File: src/rtl/pipeline_ctrl_pkg.sv
// Shared pipeline-control types: FSM state encoding, default memory timeout,
// and the bundle of pipeline-register/PC control bits with its canned values.
package pipeline_ctrl_pkg;

  typedef enum logic {
    RUN      = 1'b0,
    MEM_WAIT = 1'b1
  } state_e;

  localparam int DEFAULT_MEM_TIMEOUT = 256;

  typedef struct packed {
    logic pc_en;
    logic pc_sel_target;
    logic fd_en;
    logic fd_flush;
    logic ex_en;
    logic ex_bubble;
    logic mem_en;
  } ctrl_t;

  localparam ctrl_t CTRL_NORMAL = '{
    pc_en: 1'b1, pc_sel_target: 1'b0, fd_en: 1'b1, fd_flush: 1'b0,
    ex_en: 1'b1, ex_bubble: 1'b0, mem_en: 1'b1
  };

  localparam ctrl_t CTRL_FREEZE = '{
    pc_en: 1'b0, pc_sel_target: 1'b0, fd_en: 1'b0, fd_flush: 1'b0,
    ex_en: 1'b0, ex_bubble: 1'b0, mem_en: 1'b0
  };

  localparam ctrl_t CTRL_BRANCH = '{
    pc_en: 1'b1, pc_sel_target: 1'b1, fd_en: 1'b1, fd_flush: 1'b1,
    ex_en: 1'b1, ex_bubble: 1'b1, mem_en: 1'b1
  };

  // Load-use: hold PC and IF/ID, inject a bubble into ID/EX, let EX/MEM drain.
  localparam ctrl_t CTRL_LOADUSE = '{
    pc_en: 1'b0, pc_sel_target: 1'b0, fd_en: 1'b0, fd_flush: 1'b0,
    ex_en: 1'b1, ex_bubble: 1'b1, mem_en: 1'b1
  };

endpackage

File: src/rtl/pipeline_ctrl_sat_counter.sv
// Saturating up-counter used for the stall and flush performance counters.
module sat_counter #(
  parameter int W = 32
) (
  input  logic         clk,
  input  logic         rst,
  input  logic         inc,
  output logic [W-1:0] count
);

  logic [W-1:0] r_count;
  logic         w_full;

  assign w_full = &r_count;

  always_ff @(posedge clk) begin
    if (rst) begin
      r_count <= '0;
    end else if (inc && !w_full) begin
      r_count <= r_count + W'(1);
    end
  end

  assign count = r_count;

endmodule

File: src/rtl/pipeline_ctrl.sv
// Pipeline control: prioritises memory freeze, branch redirect and load-use
// stall; tracks data-memory waits with a timeout watchdog and perf counters.
module pipeline_ctrl
  import pipeline_ctrl_pkg::*;
#(
  parameter int CNT_W       = 32,
  parameter int MEM_TIMEOUT = DEFAULT_MEM_TIMEOUT,
  parameter int TO_W        = 9
) (
  input  logic             clk,
  input  logic             rst,
  input  logic             hz_stall,
  input  logic             ex_branch_taken,
  input  logic             mem_req,
  input  logic             mem_ready,
  output logic             pc_en,
  output logic             pc_sel_target,
  output logic             fd_en,
  output logic             fd_flush,
  output logic             ex_en,
  output logic             ex_bubble,
  output logic             mem_en,
  output logic             mem_err,
  output logic [CNT_W-1:0] stall_cycles,
  output logic [CNT_W-1:0] flush_count
);

  localparam logic [TO_W-1:0] TO_LIMIT = TO_W'(MEM_TIMEOUT);

  state_e          r_state;
  state_e          w_state_next;
  logic [TO_W-1:0] r_wait_cnt;
  logic [TO_W-1:0] w_wait_inc;
  logic            r_mem_err;
  logic            w_freeze;
  logic            w_branch_fire;
  ctrl_t           w_ctrl;

  always_ff @(posedge clk) begin
    if (rst) begin
      r_state <= RUN;
    end else begin
      r_state <= w_state_next;
    end
  end

  always_comb begin
    w_state_next = r_state;
    case (r_state)
      RUN:      if (mem_req && !mem_ready) w_state_next = MEM_WAIT;
      MEM_WAIT: if (mem_ready)             w_state_next = RUN;
      default:  w_state_next = RUN;
    endcase
  end

  assign w_freeze = ((r_state == RUN) && mem_req && !mem_ready) ||
                    ((r_state == MEM_WAIT) && !mem_ready);

  always_comb begin
    w_ctrl        = CTRL_NORMAL;
    w_branch_fire = 1'b0;
    if (rst) begin
      w_ctrl = CTRL_NORMAL;
    end else if (w_freeze) begin
      w_ctrl = CTRL_FREEZE;
    end else if (ex_branch_taken) begin
      w_ctrl        = CTRL_BRANCH;
      w_branch_fire = 1'b1;
    end else if (hz_stall) begin
      w_ctrl = CTRL_LOADUSE;
    end
  end

  assign pc_en         = w_ctrl.pc_en;
  assign pc_sel_target = w_ctrl.pc_sel_target;
  assign fd_en         = w_ctrl.fd_en;
  assign fd_flush      = w_ctrl.fd_flush;
  assign ex_en         = w_ctrl.ex_en;
  assign ex_bubble     = w_ctrl.ex_bubble;
  assign mem_en        = w_ctrl.mem_en;

  // Count of MEM_WAIT cycles including the current one, saturating at the limit.
  assign w_wait_inc = (r_wait_cnt == TO_LIMIT) ? r_wait_cnt : r_wait_cnt + TO_W'(1);

  always_ff @(posedge clk) begin
    if (rst) begin
      r_wait_cnt <= '0;
      r_mem_err  <= 1'b0;
    end else begin
      if (w_state_next == RUN) begin
        r_wait_cnt <= '0;
      end else if (r_state == MEM_WAIT) begin
        r_wait_cnt <= w_wait_inc;
      end
      if ((r_state == MEM_WAIT) && (w_wait_inc == TO_LIMIT)) begin
        r_mem_err <= 1'b1;
      end
    end
  end

  assign mem_err = r_mem_err;

  sat_counter #(.W(CNT_W)) u_stall_cnt (
    .clk   (clk),
    .rst   (rst),
    .inc   (!w_ctrl.pc_en),
    .count (stall_cycles)
  );

  sat_counter #(.W(CNT_W)) u_flush_cnt (
    .clk   (clk),
    .rst   (rst),
    .inc   (w_branch_fire),
    .count (flush_count)
  );

endmodule
File: config.mk
export PLATFORM = ihp-sg13g2
export DESIGN_NAME = pipeline_ctrl
export DESIGN_NICKNAME = d
export VERILOG_FILES = /design/src/rtl/pipeline_ctrl_pkg.sv /design/src/rtl/pipeline_ctrl_sat_counter.sv /design/src/rtl/pipeline_ctrl.sv
export SDC_FILE = /design/constraint.sdc
export NUM_CORES = 1
export LEC_CHECK = 0
export ABC_AREA = 1
export BUFFER_PORTS_ARGS = -buffer_cell sg13g2_buf_2
export CORE_MARGIN = 20
export CORE_UTILIZATION = 30
export CTS_CLUSTER_DIAMETER = 120
export DETAILED_ROUTE_END_ITERATION = 8
export GPL_TIMING_DRIVEN = 0
export PLACE_DENSITY = 0.49
export REMOVE_ABC_BUFFERS = 1
export SETUP_SLACK_MARGIN = 0.5
export SLEW_MARGIN = 20
export SYNTH_ARGS = -nofsm -noshare
export SYNTH_HDL_FRONTEND = slang
export SYNTH_SLANG_ARGS = --single-unit
export TNS_END_PERCENT = 10
File: constraint.sdc
create_clock -name clk -period 2.2 [get_ports clk]
set_input_delay 0.11 -clock clk [delete_from_list [all_inputs] [get_ports clk]]
set_output_delay 0.11 -clock clk [all_outputs]
set_load 0.005 [all_outputs]
==> impl_metrics.toml, run 1 <==
[yosys]
synth-seq-cells = 75
synthFlopType = "dfrbpq_1"
yosys_warnings = 1
synthTopCellsByArea = "dfrbpq_1 (48%), nand2_1 (7.6%), nor2_1 (5.6%)"
yosysMostFrequentCell = "nand2_1"
netlist_top_cells_count = "nand2_1 (81), dfrbpq_1 (75), inv_1 (65)"
avgSynthCellArea_um2 = 14.5
syn_inst = 532
synth_cell_type_count = 29
syn_area_mm2 = 0.00771
yosys.area.top_type = "dfrbpq_1"
post-synth-top-area-fraction = 0.477
ys_seq_area_frac = 0.477

[routing]
viasPerCell = 5.14
dr.pass1.iters = 4
wirelength_um = 20700
vias = 4880
routed-wl-metal4_um = 1170
drcViolationCount = 0
wl_metal2_um = 11600
drtAntennaViolNets = 0
drt_iter0_drc = 337
avgRoutedWirePerCell_um = 21.9
wl_metal3_um = 7970

[global_routing]
antenna_found_initial = 0
grt_usage = 0.0675
grt_overflow = 0
grt_max_degree = 17
grt_pass1_wl_um = 30500
grt_pass1_vias = 4602

[pwr]
pwr_density_cell_mw_per_mm2 = 302
p_leak_nw = 867
fin_total_pwr_w = 0.00360
ir_drop_uv = 5470

[sta]
min_period_ns = 3.12
rsz0062_at_grt = "yes"
setup_ws_ns = -0.922
drv_fanout = 1
worst_slew_margin_rel = 0.854
setup_viol = 64
slew_violations = 0
hold_violations = 0
fin_hold_ws_ns = 0.0382
tightest_slew_ns = 0.365
fmax_mhz = 320
finalCritPeriodShare = 1.42
finClkSkew_ns = 0.00401

[final_layout]
nets = 952
stdcell_count = 949
seq_area_mm2 = 0.00368
num_antenna_cells = 0
fill_cells = 1494
drive_above_1_share = 0.233
area_growth_syn_to_layout_pct = 54.8
multi_input_area_mm2 = 0.00355

[clock_network]
clk_pin_slew_ns = 0.03
holdBufCountCts = 0
cts.sinks = 75
cts_buffer_depth = 2
cts_tree = "done"
clk_latency_ns = 0.30
numCtsBuffers = 17
cts-root-buf = "buf_8"
h-tree-depth = 4

[worst_setup_path]
reg2reg_depth = 38
cp_max_fo = 2
critPathMaxStageDelay_ns = 0.18
r2r-start = "u_flush_cnt.count[0]"
r2r_slack_ns = -0.92
critPathLaunchType = "register"
crit_slowest_cell = "dfrbpq_2"
required_ns = 2.38
r2r_end = "u_flush_cnt.count[8]"
cp-end-kind = "register"
arrival_ns = 3.30
cpMostUsedCell = "buf_1"
crit_type = "register to register"

[worst_hold_path]
hold_path.class = "primary input to register"
min_to = "r_wait_cnt[1]"
worstHoldPathCells = 4
holdCritStartpoint = "mem_ready"

[floorplan]
io_pins = 78
core_mm2 = 0.0248
die_h_um = 200
fp.dieArea_mm2 = 0.0401
initial_core_util = 0.311
placementRows = 41
tap_cells = 0
die_w_um = 200

[placed_design]
dp_hpwl_um = 12900
gp_congestion = 0.506
port_buffers = 77
dpl.cell_count = 694
place_ws_ns = -1.12

[outcome]
violations = "max-fanout violations, negative setup slack"
status = "finished with violations"

[job]
cap_violations = 0
==> worst max path at each step <==
stage                             to  slack, ns  depth (start not counted)                  from
6_report        u_flush_cnt.count[8]      -0.92                         38  u_flush_cnt.count[0]
5_1_grt         u_stall_cnt.count[3]      -1.13                         40  u_stall_cnt.count[1]
4_1_cts         u_flush_cnt.count[9]      -0.63                         38  u_flush_cnt.count[1]
3_5_place_dp   u_stall_cnt.count[14]      -1.12                         23  u_stall_cnt.count[0]
3_3_place_gp   u_flush_cnt.count[26]      -2.11                         14  u_flush_cnt.count[2]
2_1_floorplan  u_flush_cnt.count[14]      -0.91                         14  u_flush_cnt.count[1]
==> report_power, final <==
group / total, W / switching (W) / internal (W)
combinational: 0.000159 / 0.0000971 / 0.0000623
sequential: 0.00187 / 0.00000760 / 0.00186
clock: 0.00157 / 0.000478 / 0.00109
==> cell usage in the layout (no fill, tap or decap) <==
cell type | synthesis | final
nand4_1 | 19 | 19
nor2b_2 | 1 | 3
nor4_1 | 3 | 3
inv_2 | 0 | 4
nor2b_1 | 15 | 13
o21ai_1 | 20 | 20
nor3_2 | 10 | 20
inv_4 | 1 | 1
nor3_1 | 20 | 10
xor2_1 | 4 | 4
a21oi_1 | 48 | 40
buf_8 | 4 | 10
nor2_1 | 60 | 51
buf_2 | 2 | 106
inv_1 | 65 | 66
a21o_1 | 2 | 2
nand2_2 | 7 | 22
nand2b_1 | 1 | 1
dfrbpq_1 | 75 | 70
dfrbpq_2 | 0 | 5
a21oi_2 | 4 | 12
tiehi | 1 | 75
buf_1 | 13 | 222
and2_1 | 1 | 1
and3_1 | 2 | 2
nor2_2 | 4 | 13
nand2_1 | 81 | 66
buf_4 | 5 | 6
xnor2_1 | 16 | 16
buf_16 | 1 | 19
nand3_1 | 47 | 47
==> registers in the layout, indices dropped and copies added, names as in the netlist <==
signal and count:
mem_err 1, u_flush_cnt.count 32, u_stall_cnt.count 32, r_wait_cnt 9, r_state 1
==> stage by stage <==
stage | setup TNS [ns] | util | cell area, µm²
after floorplan | -31.35 | - | 7920
after global placement | -86.99 | 0.348 | 8620
after detailed placement | -50.70 | 0.358 | 8880
after CTS | -22.82 | 0.465 | 11500
after global routing | -44.03 | 0.482 | 11900
final | -28.08 | 0.482 | 11900
==> cell type report <==
type / count / area share
flip-flops and latches: 75 / 0.309
multi-input cells: 365 / 0.297
repair buffers: 346 / 0.252
clock buffers: 17 / 0.0628
tie cells: 75 / 0.0456
inverters: 66 / 0.0312
clock inverters: 5 / 0.00228
==> kinds of logic (layout without fill, tap and decap cells) <==
kind of cell / Yosys count / count (layout) / share of synthesized area
flip-flops: 75 / 75 / 0.477
AO/OA/AOI/OAI: 74 / 74 / 0.0909
XOR/XNOR: 20 / 20 / 0.0377
AND/OR/NAND/NOR: 271 / 271 / 0.304
other: 1 / 75 / 0.000942
buffers and inverters: 91 / 434 / 0.0895
==> worst max-delay path, delay by kind of cell, from the launching register on <==
family / cells / cell delay (ns)
buffers and inverters: 31 / 2.08
AND/OR/NAND/NOR: 7 / 0.74
flip-flops: 1 / 0.18
==> what timing repair did <==
item,4_1_cts,5_1_grt
setup buffers,191,42
pin swaps,42,36
gates resized for setup,92,37
endpoints found under the setup margin,66,70
==> routing by layer <==
layer	track usage	up-vias	share of wire
Metal5	0	-	0
Metal4	0.00189	0	0.056
Metal3	0.0969	182	0.38
Metal2	0.181	2137	0.56
Metal1	-	2561	-
(Power assumes the default switching activity.)
==> inputs of run 2 (changes only) <==
--- a/config.mk
+++ b/config.mk
@@ -12,8 +12,7 @@
 export CTS_CLUSTER_DIAMETER = 120
 export DETAILED_ROUTE_END_ITERATION = 8
 export GPL_TIMING_DRIVEN = 0
-export PLACE_DENSITY = 0.49
-export REMOVE_ABC_BUFFERS = 1
+export PLACE_DENSITY = 0.47
 export SETUP_SLACK_MARGIN = 0.5
 export SLEW_MARGIN = 20
 export SYNTH_ARGS = -nofsm -noshare
==> constraint.sdc (replaced) <==
create_clock -name clk -period 2.99 [get_ports clk]
set_input_delay 0.1495 -clock clk [delete_from_list [all_inputs] [get_ports clk]]
set_output_delay 0.1495 -clock clk [all_outputs]
set_load 0.005 [all_outputs]
==> run 2 against run 1 <==
The flow still finishes with violations (max-fanout violations, negative setup slack). Die area stayed put. Flip-flop and latch count is the same. Clock power down 26%. Non-clock buffer count rose by 13. Count of clock-buffer cells in the layout is the same. First-iteration DRC count fell by 14%. Sequential share of layout area barely moved. Final cell count is 1.4% higher. Routed wire length increased by 5.2%. Critical path type unchanged. Critical endpoint is now u_stall_cnt.count[3]. Largest power group unchanged. Highest routed layer unchanged.
==> impl_metrics.toml, run 2 (synthesis gave the netlist of run 1 again) <==
[outcome]
status = "finished with violations"
violations = "max-fanout violations, negative setup slack"

[sta]
tightest_slew_ns = 0.261
setup_ws_ns = -0.231
fin_hold_ws_ns = 0.137
drv_fanout = 1
slew_violations = 0
setup_viol = 8
finalCritPeriodShare = 1.08
finClkSkew_ns = 0.00335
fmax_mhz = 311
min_period_ns = 3.22
hold_violations = 0
rsz0062_at_grt = "yes"
worst_slew_margin_rel = 0.896
fin_tns_setup_ns = -1.05

[placed_design]
place_ws_ns = -0.248
gp_congestion = 0.498
dp_hpwl_um = 14200
port_buffers = 76
postPlaceCellArea_mm2 = 0.00909

[pwr]
p_leak_nw = 867
fin_total_pwr_w = 0.00264
ir_drop_uv = 3650
pwr_density_cell_mw_per_mm2 = 222

[floorplan]
tap_cells = 0
core_mm2 = 0.0248
initial_core_util = 0.311
die_h_um = 200
io_pins = 78
placementRows = 41
fp.dieArea_mm2 = 0.0401
die_w_um = 200

[clock_network]
h-tree-depth = 4
cts-root-buf = "buf_8"
cts_tree = "done"
clk_latency_ns = 0.30
clk_pin_slew_ns = 0.03
numCtsBuffers = 17
cts.sinks = 75
holdBufCountCts = 0
cts_buffer_depth = 2

[worst_setup_path]
r2r-start = "u_stall_cnt.count[1]"
critPathMaxStageDelay_ns = 0.19
cp-end-kind = "register"
critPathLaunchType = "register"
arrival_ns = 3.39
required_ns = 3.16
crit_slowest_cell = "dfrbpq_2"
cp_max_fo = 2
cpMostUsedCell = "buf_1"
crit_path_start = "u_stall_cnt.count[1]"
crit_type = "register to register"

[routing]
dr.pass1.iters = 4
drtAntennaViolNets = 0
drcViolationCount = 0
drt_iter0_drc = 290
viasPerCell = 5.20
avgRoutedWirePerCell_um = 22.7
wirelength_um = 21800
vias = 5003

[global_routing]
grt_max_degree = 17
antenna_found_initial = 0
grt_usage = 0.0728
grt_overflow = 0
grt_pass1_vias = 4822
grt_pass1_wl_um = 32600

[final_layout]
fin_area_mm2 = 0.0119
nets = 965
drive_above_1_share = 0.202
final_cell_mix = "buf_1 (239), buf_2 (101), nand2_1 (75), tiehi (75), dfrbpq_1 (69)"
final_common_cell = "buf_1"
num_antenna_cells = 0
area_growth_syn_to_layout_pct = 54.7

[worst_hold_path]
hold_path.class = "primary input to register"
holdCritStartpoint = "rst"

[job]
cap_violations = 0
==> run 2: cell types whose count changed in the layout (fill, tap and decap cells not counted), sizes merged <==
cell | previous run | this run
buf | 363 | 376
==> run 2: metal layers <==
layer / vias to the layer above / share of wire / GRT usage / wire length (µm)
Metal5: - / 0 / 0 / 0
Metal4: 0 / 0.069 / 0.00267 / 1500
Metal3: 205 / 0.41 / 0.109 / 8900
Metal2: 2215 / 0.52 / 0.189 / 11400
Metal1: 2583 / - / - / -
==> run 2: where the power goes <==
group	internal (W)	switching (W)
sequential	0.00137	0.00000508
combinational	0.0000408	0.0000701
clock	0.000805	0.000351
total	0.00222	0.000426
==> run 2: layout make-up <==
type,count,area (µm²)
Buffer,25,348
Clock buffer,17,749
Clock inverter,5,27.2
Fill cell,1496,12800
Inverter,66,368
Multi-Input combinational cell,365,3440
Sequential cell,75,3690
Tie cell,75,544
Timing Repair Buffer,334,2760
==> run 2: worst paths after layout <==
kind,cells past startpoint,endpoint,slack (ns)
min,3,u_flush_cnt.count[4],0.14
min reg2reg,2,mem_err,0.29
max,42,u_stall_cnt.count[3],-0.23
max reg2reg,42,u_stall_cnt.count[3],-0.23
==> run 2: metrics by stage <==
step,util,std cells
global placement,0.361,682
floorplan,-,606
global route,0.481,962
detailed placement,0.367,703
finish,0.481,962
CTS,0.469,950
==> run 2: timing repair <==
| action | CTS | global route |
|---|---|---|
| gates resized for setup | 27 | 54 |
| setup buffers | 225 | 12 |
| cloned | 0 | 0 |
| setup endpoints to repair | 63 | 64 |
| pin swaps | 19 | 28 |
==> run 2: worst max-delay path, delay by kind of cell (launching register included) <==
family	cells	cell delay, ns
buffers and inverters	37	2.48
and+or+nand+nor	4	0.27
xor gates and xnor gates	1	0.13
DFF	1	0.19
==> inputs of run 3 (changes only) <==
--- a/config.mk
+++ b/config.mk
@@ -9,10 +9,11 @@
 export BUFFER_PORTS_ARGS = -buffer_cell sg13g2_buf_2
 export CORE_MARGIN = 20
 export CORE_UTILIZATION = 30
+export CTS_BUF_LIST = sg13g2_buf_16
 export CTS_CLUSTER_DIAMETER = 120
 export DETAILED_ROUTE_END_ITERATION = 8
 export GPL_TIMING_DRIVEN = 0
-export PLACE_DENSITY = 0.47
+export PLACE_DENSITY = 0.58
 export SETUP_SLACK_MARGIN = 0.5
 export SLEW_MARGIN = 20
 export SYNTH_ARGS = -nofsm -noshare
==> constraint.sdc (replaced) <==
create_clock -name clk -period 3.3 [get_ports clk]
set_input_delay 0.165 -clock clk [delete_from_list [all_inputs] [get_ports clk]]
set_output_delay 0.165 -clock clk [all_outputs]
set_load 0.005 [all_outputs]
==> run 3 against run 2 <==
The flow still finishes with violations (max-fanout violations, negative setup slack). Final cell count down 7.7%. Sequential power fell by 9%. Utilization down 0.34 points. Total power fell by 8.1%. Critical path depth fell by 1. Flip-flop and latch count stayed put. Clock skew is 0.0043 ns higher. Via count down 2.4%. Register-to-register slack better by 0.13 ns. Combinational power about the same. Critical endpoint is now u_stall_cnt.count[5].
==> impl_metrics.toml, run 3 (synthesis gave the netlist of run 1 again) <==
[floorplan]
fp.dieArea_mm2 = 0.0401
initial_core_util = 0.311
tap_cells = 0
placementRows = 41
io_pins = 78
core_mm2 = 0.0248
die_h_um = 200
die_w_um = 200

[routing]
avgRoutedWirePerCell_um = 24.9
routed-wl-metal4_um = 1510
wl_metal2_um = 12100
drt_iter0_drc = 389
drtAntennaViolNets = 0
vias = 4881
wirelength_um = 22100
wl_metal3_um = 8550
drcViolationCount = 0
dr.pass1.iters = 5
viasPerCell = 5.50

[worst_setup_path]
arrival_ns = 3.48
r2r-start = "u_stall_cnt.count[0]"
r2r_slack_ns = -0.10
cpMostUsedCell = "buf_2"
crit_type = "register to register"
reg2reg_depth = 41
path_delay_family = "buffers and inverters"
required_ns = 3.38
r2r_end = "u_stall_cnt.count[5]"
cp_max_fo = 2
critPathLaunchType = "register"
crit_slowest_cell = "dfrbpq_2"
cp-end-kind = "register"
cp_num_buf_inv = 37
critPathMaxStageDelay_ns = 0.19

[global_routing]
antenna_found_initial = 0
grt_max_degree = 17
grt_usage = 0.0701
grt_overflow = 0
grt_pass1_wl_um = 31400
grt_pass1_vias = 4568

[pwr]
p_leak_nw = 887
ir_drop_uv = 7400
pwr_density_cell_mw_per_mm2 = 205

[worst_hold_path]
min_to = "r_wait_cnt[1]"
holdCritStartpoint = "mem_ready"
worstHoldPathCells = 4
hold_path.class = "primary input to register"

[outcome]
status = "finished with violations"
violations = "max-fanout violations, negative setup slack"

[job]
cap_violations = 0

[clock_network]
clk_latency_ns = 0.22
cts_buffer_depth = 2
h-tree-depth = 4
cts.sinks = 75
holdBufCountCts = 0
clk_pin_slew_ns = 0.02
cts-root-buf = "buf_16"
cts_tree = "done"
numCtsBuffers = 17

[sta]
finClkSkew_ns = 0.00764
hold_violations = 0
finalCritPeriodShare = 1.03
min_period_ns = 3.40
worst_slew_margin_rel = 0.870
fmax_mhz = 294
setup_viol = 2
slew_violations = 0
drv_fanout = 1
setup_ws_ns = -0.101
tightest_slew_ns = 0.327
fin_hold_ws_ns = 0.252
rsz0062_at_grt = "yes"

[final_layout]
final_cell_mix = "buf_1 (157), buf_2 (108), tiehi (75)"
num_antenna_cells = 0
post-route-util = 0.478
drive_above_1_share = 0.271
area_growth_syn_to_layout_pct = 53.6
fill_cells = 1451
nets = 891
final_common_cell = "buf_1"

[placed_design]
dp_hpwl_um = 14300
port_buffers = 76
gp_congestion = 0.490
-- run 3: changes by cell type in the layout (fill, tap and decap cells not counted), sizes merged --
cell / change
buf: -74
-- run 3: worst register-to-register path: cells and delay by family, from the launching register on --
kind	cells	stage delay (ns)
buf+inv	37	2.66
flops	1	0.19
compound gates	1	0.12
simple gates	3	0.34
-- run 3: area by class of cell --
class | count | area (µm²) | share of cell area
Clock buffer | 17 | 771 | 0.0651
Multi-Input combinational cell | 365 | 3600 | 0.304
Timing Repair Buffer | 260 | 2420 | 0.205
Inverter | 66 | 372 | 0.0314
Tie cell | 75 | 544 | 0.0460
Sequential cell | 75 | 3690 | 0.311
Buffer | 25 | 410 | 0.0346
Clock inverter | 5 | 27.2 | 0.00230
-- run 3: worst max-delay path by stage --
stage	start	endpoint	cells after the start
after floorplan	u_flush_cnt.count[1]	u_flush_cnt.count[4]	15
after global placement	u_flush_cnt.count[1]	u_flush_cnt.count[4]	15
after detailed placement	u_flush_cnt.count[1]	u_flush_cnt.count[28]	17
after CTS	u_stall_cnt.count[1]	u_stall_cnt.count[19]	33
after global routing	u_stall_cnt.count[0]	u_stall_cnt.count[5]	41
final	u_stall_cnt.count[0]	u_stall_cnt.count[5]	41
-- run 3: routing by layer --
| layer | vias to the layer above | track usage | share of wire |
|---|---|---|---|
| Metal4 | 5 | 0.00401 | 0.068 |
| Metal3 | 236 | 0.101 | 0.39 |
| Metal5 | - | 0 | 0.00099 |
| Metal2 | 2209 | 0.185 | 0.54 |
| Metal1 | 2431 | - | - |
-- run 3: through the flow --
step                      cell area, µm²  total power [W]  setup WS [ns]  TNS (ns)  std cells
after CTS                          11100          0.00242          0.429         0        882
after detailed placement            9090          0.00135          0.150         0        703
final                              11800          0.00243         -0.101    -0.158        888
after global placement              8930          0.00134          0.572         0        682
after floorplan                     8240          0.00131           1.01         0        606
after global routing               11800          0.00248         -0.226     -1.03        888
-- run 3: power by group --
| group | total [W] | internal, W | switching, W |
|---|---|---|---|
| combinational | 0.000110 | 0.0000424 | 0.0000675 |
| clock | 0.00107 | 0.000747 | 0.000323 |
| sequential | 0.00125 | 0.00124 | 0.00000547 |
-- run 3: timing repair --
action,in CTS,in global routing
resized for setup,11,130
setup endpoints to repair,54,62
setup buffers,157,6
pin swaps,12,69
